### config.mk
export PLATFORM = asap7
export DESIGN_NAME = pa_fmau_align_sched_flat
export DESIGN_NICKNAME = d
export VERILOG_FILES = /design/src/rtl/pa_fmau_align_sched_if.sv /design/src/rtl/pa_fmau_align_sched.sv /design/src/flat_wrapper.sv
export SDC_FILE = /design/constraint.sdc
export NUM_CORES = 1
export LEC_CHECK = 0
export ABC_AREA = 0
export BUFFER_PORTS_ARGS = -buffer_cell BUFx2_ASAP7_75t_R
export CORE_ASPECT_RATIO = 1.2
export CORE_MARGIN = 1
export CORE_UTILIZATION = 46
export CORNER = WC
export DETAILED_ROUTE_END_ITERATION = 6
export PLACE_DENSITY_LB_ADDON = 0.05
export SETUP_SLACK_MARGIN = 2.0
export SYNTH_ARGS = -nofsm -noshare
export SYNTH_HDL_FRONTEND = slang
export SYNTH_SLANG_ARGS = --single-unit
export TNS_END_PERCENT = 50
### constraint.sdc
# times in ps, capacitances in fF
create_clock -name forever_cpuclk -period 490 [get_ports forever_cpuclk]
set_input_delay 98 -clock forever_cpuclk [delete_from_list [all_inputs] [get_ports forever_cpuclk]]
set_output_delay 98 -clock forever_cpuclk [all_outputs]
set_load 5 [all_outputs]
### src/rtl/pa_fmau_align_sched_if.sv
// Bus bundle for the FMAU EX2 alignment-shifter scheduler.
// Carries:
//   - the two requester channels: vld/frac/diff in, rdy out;
//   - the shared shifter hookup: shf_data/shf_index out, shf_result in;
//   - the result channel: res_vld/res_id/res_data/res_sat out, res_rdy in;
//   - the pipeline kill: flush.
//
// Handshake rules:
//   - A request transfers on a clock edge where reqN_vld & reqN_rdy.
//   - A result transfers on a clock edge where res_vld & res_rdy.
//   - rdy is a combinational function of vld, so producers must not make
//     vld depend on rdy.
//   - res_* stays stable while res_vld & ~res_rdy.
//
// Modports:
//   - slave: the scheduler side.
//   - master: the requesters, shifter and consumer that surround it.
interface pa_fmau_align_sched_if #(
  parameter int DIFF_WIDTH = 10,
  parameter int DATA_WIDTH = 53
);
  logic                  req0_vld;
  logic [23:0]           req0_frac;
  logic [DIFF_WIDTH-1:0] req0_diff;
  logic                  req0_rdy;
  logic                  req1_vld;
  logic [23:0]           req1_frac;
  logic [DIFF_WIDTH-1:0] req1_diff;
  logic                  req1_rdy;
  logic [23:0]           shf_data;
  logic [5:0]            shf_index;
  logic [DATA_WIDTH-1:0] shf_result;
  logic                  res_vld;
  logic                  res_id;
  logic [DATA_WIDTH-1:0] res_data;
  logic                  res_sat;
  logic                  res_rdy;
  logic                  flush;

  modport slave (
    input  req0_vld, req0_frac, req0_diff,
    output req0_rdy,
    input  req1_vld, req1_frac, req1_diff,
    output req1_rdy,
    output shf_data, shf_index,
    input  shf_result,
    output res_vld, res_id, res_data, res_sat,
    input  res_rdy, flush
  );

  modport master (
    output req0_vld, req0_frac, req0_diff,
    input  req0_rdy,
    output req1_vld, req1_frac, req1_diff,
    input  req1_rdy,
    input  shf_data, shf_index,
    output shf_result,
    input  res_vld, res_id, res_data, res_sat,
    output res_rdy, flush
  );
endinterface

### src/rtl/pa_fmau_align_sched.sv
// Scheduler for the shared src2 alignment right-shifter in FMAU EX2.
//
// Requesters:
//   - req0: FMA addend alignment.
//   - req1: FADD/FSUB small-operand alignment.
//
// Operation:
//   - Round-robin arbitration picks one requester per cycle.
//   - The winner's signed exponent difference is saturated into a 6-bit
//     shifter index.
//   - The external combinational shifter's output is captured into a
//     one-entry result register tagged with the winner's id.
//
// Ports:
//   forever_cpuclk  clock
//   cpurst          synchronous active-high reset
//   bus             pa_fmau_align_sched_if.slave (requests, shifter, result, flush)
module pa_fmau_align_sched #(
  parameter int DIFF_WIDTH = 10,
  parameter int DATA_WIDTH = 53,
  parameter int MAX_SHIFT  = 51
) (
  input  logic                   forever_cpuclk,
  input  logic                   cpurst,
  pa_fmau_align_sched_if.slave   bus
);

  localparam logic signed [DIFF_WIDTH-1:0] SAT_DIFF = DIFF_WIDTH'(MAX_SHIFT);
  localparam logic [5:0]                   SAT_IDX  = 6'(MAX_SHIFT);

  logic                         rr_ptr;
  logic                         grant;
  logic                         any_vld;
  logic                         can_acc;
  logic                         accept;
  logic                         win_sat;
  logic [23:0]                  win_frac;
  logic signed [DIFF_WIDTH-1:0] win_diff;
  logic [5:0]                   win_idx;

  // Arbitration and operand mux.
  // With no request pending, req0 is selected, so the shifter inputs are
  // don't-care but stay deterministic.
  always_comb begin
    any_vld  = bus.req0_vld | bus.req1_vld;
    grant    = (bus.req0_vld & bus.req1_vld) ? rr_ptr : bus.req1_vld;
    win_frac = grant ? bus.req1_frac : bus.req0_frac;
    win_diff = $signed(grant ? bus.req1_diff : bus.req0_diff);
  end

  // Index saturation.
  // Negative differences need no shift. Differences of MAX_SHIFT or more
  // push the whole operand into the sticky bit, so they clamp to MAX_SHIFT
  // and set res_sat. The index therefore always stays inside the shifter's
  // legal range.
  always_comb begin
    win_sat = 1'b0;
    win_idx = '0;
    if (win_diff[DIFF_WIDTH-1]) begin
      win_idx = '0;
    end else if (win_diff >= SAT_DIFF) begin
      win_idx = SAT_IDX;
      win_sat = 1'b1;
    end else begin
      win_idx = win_diff[5:0];
    end
  end

  // Accept only when the result register is free or being drained this cycle.
  // Reset also blocks accepts, so no requester sees rdy while the block is
  // being cleared.
  always_comb begin
    can_acc       = ~cpurst & ~bus.flush & (~bus.res_vld | bus.res_rdy);
    accept        = can_acc & any_vld;
    bus.req0_rdy  = accept & ~grant;
    bus.req1_rdy  = accept & grant;
    bus.shf_data  = win_frac;
    bus.shf_index = win_idx;
  end

  // Result register and round-robin pointer.
  // A load wins over a drain: a held result leaving and a new one arriving
  // on the same edge simply overwrites the register.
  always_ff @(posedge forever_cpuclk) begin
    if (cpurst) begin
      bus.res_vld  <= 1'b0;
      bus.res_id   <= 1'b0;
      bus.res_data <= '0;
      bus.res_sat  <= 1'b0;
      rr_ptr       <= 1'b0;
    end else if (bus.flush) begin
      bus.res_vld <= 1'b0;
    end else if (accept) begin
      bus.res_vld  <= 1'b1;
      bus.res_id   <= grant;
      bus.res_data <= bus.shf_result;
      bus.res_sat  <= win_sat;
      rr_ptr       <= ~grant;
    end else if (bus.res_rdy) begin
      bus.res_vld <= 1'b0;
    end
  end

endmodule
### src/flat_wrapper.sv
// flat-port wrapper written by rule: the top's interface ports become plain ports
module pa_fmau_align_sched_flat 
#(
  parameter int DIFF_WIDTH = 10,
  parameter int DATA_WIDTH = 53,
  parameter int MAX_SHIFT  = 51
)
  (forever_cpuclk, cpurst, bus_req0_vld, bus_req0_frac, bus_req0_diff, bus_req0_rdy, bus_req1_vld, bus_req1_frac, bus_req1_diff, bus_req1_rdy, bus_shf_data, bus_shf_index, bus_shf_result, bus_res_vld, bus_res_id, bus_res_data, bus_res_sat, bus_res_rdy, bus_flush);
  pa_fmau_align_sched_if #(.DIFF_WIDTH(DIFF_WIDTH), .DATA_WIDTH(DATA_WIDTH)) bus_i ();
  input  logic forever_cpuclk;
  input  logic cpurst;
  input wire logic [$bits(bus_i.req0_vld)-1:0] bus_req0_vld;
  input wire logic [$bits(bus_i.req0_frac)-1:0] bus_req0_frac;
  input wire logic [$bits(bus_i.req0_diff)-1:0] bus_req0_diff;
  output wire logic [$bits(bus_i.req0_rdy)-1:0] bus_req0_rdy;
  input wire logic [$bits(bus_i.req1_vld)-1:0] bus_req1_vld;
  input wire logic [$bits(bus_i.req1_frac)-1:0] bus_req1_frac;
  input wire logic [$bits(bus_i.req1_diff)-1:0] bus_req1_diff;
  output wire logic [$bits(bus_i.req1_rdy)-1:0] bus_req1_rdy;
  output wire logic [$bits(bus_i.shf_data)-1:0] bus_shf_data;
  output wire logic [$bits(bus_i.shf_index)-1:0] bus_shf_index;
  input wire logic [$bits(bus_i.shf_result)-1:0] bus_shf_result;
  output wire logic [$bits(bus_i.res_vld)-1:0] bus_res_vld;
  output wire logic [$bits(bus_i.res_id)-1:0] bus_res_id;
  output wire logic [$bits(bus_i.res_data)-1:0] bus_res_data;
  output wire logic [$bits(bus_i.res_sat)-1:0] bus_res_sat;
  input wire logic [$bits(bus_i.res_rdy)-1:0] bus_res_rdy;
  input wire logic [$bits(bus_i.flush)-1:0] bus_flush;
  assign bus_i.req0_vld = bus_req0_vld;
  assign bus_i.req0_frac = bus_req0_frac;
  assign bus_i.req0_diff = bus_req0_diff;
  assign bus_req0_rdy = bus_i.req0_rdy;
  assign bus_i.req1_vld = bus_req1_vld;
  assign bus_i.req1_frac = bus_req1_frac;
  assign bus_i.req1_diff = bus_req1_diff;
  assign bus_req1_rdy = bus_i.req1_rdy;
  assign bus_shf_data = bus_i.shf_data;
  assign bus_shf_index = bus_i.shf_index;
  assign bus_i.shf_result = bus_shf_result;
  assign bus_res_vld = bus_i.res_vld;
  assign bus_res_id = bus_i.res_id;
  assign bus_res_data = bus_i.res_data;
  assign bus_res_sat = bus_i.res_sat;
  assign bus_i.res_rdy = bus_res_rdy;
  assign bus_i.flush = bus_flush;
  pa_fmau_align_sched #(.DIFF_WIDTH(DIFF_WIDTH), .DATA_WIDTH(DATA_WIDTH), .MAX_SHIFT(MAX_SHIFT)) u_core (.forever_cpuclk(forever_cpuclk), .cpurst(cpurst), .bus(bus_i));
endmodule
==> results of run 1 <==
## routing by layer
metal	vias up	wire, um
M7	-	0
M3	335	504
M5	0	103
M2	1976	390
M4	107	223
M1	1697	-
M6	0	0
## kinds of logic (layout without fill, tap and decap cells)
| group | Yosys count | count (layout) | synth area share, % |
|---|---|---|---|
| compound gates | 101 | 101 | 23.3 |
| buf+inv | 146 | 330 | 19.5 |
| flops | 57 | 57 | 35.2 |
| simple gates | 115 | 115 | 22.0 |
## power breakdown
group | internal (W) | switching, W | total, W
clock | 0.0000384 | 0.0000344 | 0.0000728
combinational | 0.0000504 | 0.0000525 | 0.000104
sequential | 0.000118 | 0.00000470 | 0.000123
## flip-flops by register name (all words and copies together) (netlist names)
name,flops
u_core.bus.res_data,53
u_core.bus.res_sat,1
u_core.bus.res_id,1
u_core.bus.res_vld,1
u_core.rr_ptr,1
## what timing repair did
action                                  CTS  global route
setup buffers                             2             4
pin swaps                                27             7
hold buffers                              0             0
resized for setup                        61            11
cloned                                    5             0
endpoints found under the setup margin   32            32
## final cells by class
type	instances	share of cell area (%)
inverter	64	4.34
multi-input combinational	216	32.8
clock buffer	13	2.11
tap	80	3.56
sequential	57	25.4
timing repair buffer	253	31.8
## cell usage after synthesis
cell type,n,area (um2)
NOR2x2,1,0.146
DFFHQNx1,57,16.6
NOR2x1,4,0.350
OR5x1,4,0.467
NAND2x1,59,5.16
AOI221x1,1,0.204
BUFx2,67,4.88
OR4x1,1,0.102
AO21x1,37,3.24
AND4x1,2,0.204
BUFx6f,4,0.583
OR3x1,4,0.350
INVx1,63,2.76
AO32x1,1,0.117
AND3x1,33,2.89
AOI21x1,1,0.117
BUFx3,11,0.962
NOR3x1,1,0.160
AOI211x1,1,0.175
AND2x4,1,0.146
OAI21x1,2,0.233
INVx2,1,0.0583
AND2x2,5,0.437
OA31x2,1,0.219
OA211x2,55,6.42
AO221x1,2,0.292
## critical path, stage by stage (launching register included)
cell and delay (ps):
DFFHQNx1 94, AND2x4 40, OR5x1 64, AO221x1 48, AO32x1 61, OR3x2 60, BUFx6f 32
## stage by stage
step / util, % / cell area (um2) / power, W / hold slack, ps / TNS [ps]
floorplan: - / 47.4 / 0.000195 / 91.0 / 0
global placement: 61.7 / 61.1 / 0.000220 / 123 / -146
detailed placement: 61.7 / 61.1 / 0.000221 / 123 / -167
CTS: 65.4 / 64.8 / 0.000299 / 32.1 / -1122
global route: 66.1 / 65.5 / 0.000309 / 29.7 / -2217
finish: 66.1 / 65.5 / 0.000299 / 34.7 / -1634
## path summary, 6_finish.rpt
| kind | end | start | slack (ps) |
|---|---|---|---|
| min | u_core.bus.res_sat | cpurst | 35 |
| max | bus_shf_index[4] | u_core.rr_ptr | -92 |
| min reg2reg | u_core.bus.res_data[33] | u_core.bus.res_data[33] | 125 |
| max reg2reg | u_core.bus.res_id | u_core.rr_ptr | 96 |
==> flow_summary.json, run 1 <==
{
  "gr-max-usage-layer": "M2",
  "drc": 0,
  "dr.pass1.iters": 4,
  "avgViaCountPerCell": 6.02,
  "ys_types": 26,
  "violations": "setup timing",
  "dp_hpwl_um": 941,
  "cts_max_level": 3,
  "final.fill_count": 589,
  "drt-initial-drc-count": 119,
  "start_util_pct": 47.7,
  "grt_pass1_vias": 4215,
  "crit_arrival_ps": 484,
  "dieArea_um2": 148,
  "rows": 40,
  "clock_latency_ps": 84,
  "fp.dieH_um": 13.1,
  "multi_input_area_um2": 21.5,
  "wirelength_mm": 1.22,
  "ff2ff_path_depth": 9,
  "status": "finished, violations left",
  "syn_to_final_growth_pct": 38.6,
  "num_vias": 4115,
  "yosys_warnings": 1,
  "hold_depth": 2,
  "cts_sinks": 57,
  "postRouteAntennaNets": 0,
  "cp-end-kind": "output pin",
  "path_clk_slew_ps": 25,
  "grt_use_m4_pct": 8.51,
  "cts_root_buf": "BUFx4",
  "syn-cell-area_um2": 47.3,
  "grt_pass1_wl_mm": 1.94,
  "layoutNonFillerInstCount": 683,
  "layout_common_cells": "BUFx2 (205), INVx1 (62), NAND2x1 (58), DFFHQNx1 (57), OA211x2 (55)",
  "hp-class": "in2reg",
  "wl_per_cell_um": 1.79,
  "dp_cells": 659,
  "gp_congestion": 0.585,
  "post-place-ws_ps": -38.1,
  "rsz0062_at_grt": "yes",
  "ios": 215,
  "path_class": "reg2out",
  "grt_use_m2_pct": 19.1,
  "timing.critical_path.required_ps": 392,
  "hold_viol": 0,
  "grt_start_max_net_pins": 56,
  "syn-num-nets": 546,
  "skew_ps": 2.82,
  "finalWorstSetupSlack_ps": -92.1,
  "grt_use_total_pct": 10.3,
  "cts-buffers-inserted": 9,
  "cts_buffer_depth": 2,
  "crit_fanout": 4,
  "yosysSeqAreaShare_pct": 35.2,
  "grt.overflow.total": 0,
  "synth_cells": 419,
  "pwr_density_cell_nw_per_um2": 4560,
  "slew_headroom_pct": 26.4,
  "die_w_um": 11.3,
  "nets": 728,
  "fin_crit_sh_pct": 119,
  "syn_area_per_cell_um2": 0.113,
  "tightest_slew_ps": 235,
  "port_buffers": 214,
  "register_area_um2": 16.6,
  "critical_path.startpoint_type": "flip-flop",
  "layout_commonest_cell": "BUFx2",
  "cts_tree": "built",
  "m3_usage_pct": 18.1,
  "drive_above_1_share_pct": 55.6,
  "setup_viol": 31,
  "vdd_drop_max_v": 0.00240,
  "diodes": 0,
  "leakagePower_nw": 863,
  "fin_crit_ps": 582,
  "core_um2": 99.1,
  "maxSlewViolCount": 0,
  "drv_cap": 0,
  "fmax_ghz": 1.72,
  "ys_seq_elements": 57
}
No activity file was read; power rests on OpenSTA's default activity.
==> inputs of run 2 (changes only) <==
--- a/config.mk
+++ b/config.mk
@@ -13,6 +13,7 @@
 export CORNER = WC
 export DETAILED_ROUTE_END_ITERATION = 6
 export PLACE_DENSITY_LB_ADDON = 0.05
+export RECOVER_POWER = 50
 export SETUP_SLACK_MARGIN = 2.0
 export SYNTH_ARGS = -nofsm -noshare
 export SYNTH_HDL_FRONTEND = slang
==> run 2 against run 1 <==
The flow finishes with violations (slew limit, setup timing). Sequential power about the same. Sequential cell count unchanged. Via count unchanged. Core utilization about the same. Worst hold slack got worse by 1.8 ps. Highest routed layer unchanged.
==> flow_summary.json, run 2 (synthesis results as in run 1) <==
{
  "cts-buffers-inserted": 9,
  "start_util_pct": 47.7,
  "pwr-share-clk_pct": 24.3,
  "tightest_slew_ps": 453,
  "crit_arrival_ps": 484,
  "dr.pass1.iters": 4,
  "diodes": 0,
  "vdd_drop_max_v": 0.00240,
  "fin_crit_ps": 582,
  "cp-end-kind": "output pin",
  "crit_fanout": 4,
  "hold_viol": 0,
  "cts_tree": "built",
  "drt-initial-drc-count": 119,
  "maxSlewViolCount": 56,
  "layout_common_cells": "BUFx2 (205), INVx1 (63), NAND2x1 (58), DFFHQNx1 (57), OA211x2 (55)",
  "layout_commonest_cell": "BUFx2",
  "hold_depth": 2,
  "fp.dieH_um": 13.1,
  "hold_buffers": 0,
  "rows": 40,
  "status": "finished, violations left",
  "finalSetupTns_ps": -1634,
  "fin_area_um2": 65.5,
  "postRouteAntennaNets": 0,
  "ios": 215,
  "drive_above_1_share_pct": 55.4,
  "die_w_um": 11.3,
  "core_um2": 99.1,
  "skew_ps": 2.82,
  "path_class": "reg2out",
  "regMostFlops": "u_core.bus.res_data",
  "finalWorstSetupSlack_ps": -92.1,
  "wl_per_cell_um": 1.79,
  "grt_pass1_wl_mm": 1.94,
  "cts_root_buf": "BUFx4",
  "grt.overflow.total": 0,
  "syn_to_final_growth_pct": 38.6,
  "leakagePower_nw": 863,
  "fmax_ghz": 1.72,
  "largest_reg_flops": 53,
  "fin_crit_sh_pct": 119,
  "max_stage_delay_ps": 94,
  "path_clk_slew_ps": 25,
  "cts_buffer_depth": 2,
  "wirelength_mm": 1.22,
  "cts_sinks": 57,
  "critical_path.startpoint_type": "flip-flop",
  "clock_latency_ps": 84,
  "gp_congestion": 0.585,
  "drc": 0,
  "nets": 728,
  "slew_headroom_pct": -41.4,
  "grt_start_max_net_pins": 56,
  "crit_slowest_cell": "DFFHQNx1",
  "grt_pass1_vias": 4215,
  "timing.critical_path.required_ps": 392,
  "dp_hpwl_um": 941,
  "violations": "slew limit, setup timing",
  "drv_cap": 0,
  "num_vias": 4115,
  "p_sw_share_pct": 30.6,
  "timing.hold.ws_ps": 32.8,
  "setup_viol": 31,
  "dieArea_um2": 148,
  "rsz0062_at_grt": "yes",
  "worstPathCellList": "AND2x4 > OR5x1 > AO221x1 > AO32x1 > OR3x2 > BUFx6f",
  "pwr-share-comb_pct": 34.7,
  "seqPwrFrac_pct": 41.0,
  "p_switching_w": 0.0000916,
  "avgViaCountPerCell": 6.02,
  "cts_max_level": 3,
  "port_buffers": 214,
  "dpl_cell_area_um2": 61.1,
  "fin_total_pwr_w": 0.000299,
  "hp-class": "in2reg",
  "finish.utilization_pct": 66.1,
  "p_int_w": 0.000207,
  "grt_use_total_pct": 10.3,
  "ff2ff_path_depth": 9,
  "pwr_density_cell_nw_per_um2": 4570
}
## run 2: cell count changes in the layout (fill, tap and decap cells not counted)
cell / before / now
INVx1: 62 / 63
INVx2: 1 / 0
## run 2: cell type report
class                      count  area, um2
clock buffer                  13       1.39
fill                         588       33.6
inverter                      64       2.83
multi-input combinational    216       21.5
sequential                    57       16.6
tap                           80       2.33
timing repair buffer         253       20.8
## run 2: critical path, delay by kind of cell (launching register included)
kind / cells / cell delay (ps)
and+or+nand+nor: 3 / 164
AOI/OAI and AO/OA: 2 / 109
DFF: 1 / 94
buffers and inverters: 1 / 32
## run 2: path summary, 6_finish.rpt
path	endpoint	from	slack (ps)
worst max-delay path	bus_shf_index[4]	u_core.rr_ptr	-92
worst min-delay path	u_core.bus.res_sat	cpurst	33
worst max register to register	u_core.bus.res_id	u_core.rr_ptr	95
worst min register to register	u_core.bus.res_data[33]	u_core.bus.res_data[33]	125
## run 2: stage by stage
stage,setup WS (ps),instances
3_3_place_gp,-34.1,659
5_1_grt,-108,683
2_1_floorplan,3.52,419
3_5_place_dp,-38.1,659
4_1_cts,-97.0,679
6_report,-92.1,683
## run 2: timing repair
item | in CTS | in global routing
resized for setup | 61 | 11
setup endpoints to repair | 32 | 32
setup buffers | 2 | 4
gates cloned | 5 | 0
pin swaps | 27 | 7
## run 2: metal layers
layer / vias to the layer above / GRT usage [%] / wire [um]
M1: 1697 / - / -
M2: 1976 / 19.1 / 390
M3: 335 / 18.1 / 504
M4: 107 / 8.51 / 223
M5: 0 / 5.69 / 103
M6: 0 / 0 / 0
M7: - / 0 / 0
## run 2: power groups by stage
stage                     sequential, W  combinational [W]  clock [W]
after detailed placement       0.000126          0.0000944          0
after global routing           0.000123           0.000108  0.0000778
final                          0.000123           0.000104  0.0000728
after CTS                      0.000123           0.000102  0.0000744
after floorplan                0.000126          0.0000689          0
after global placement         0.000126          0.0000938          0
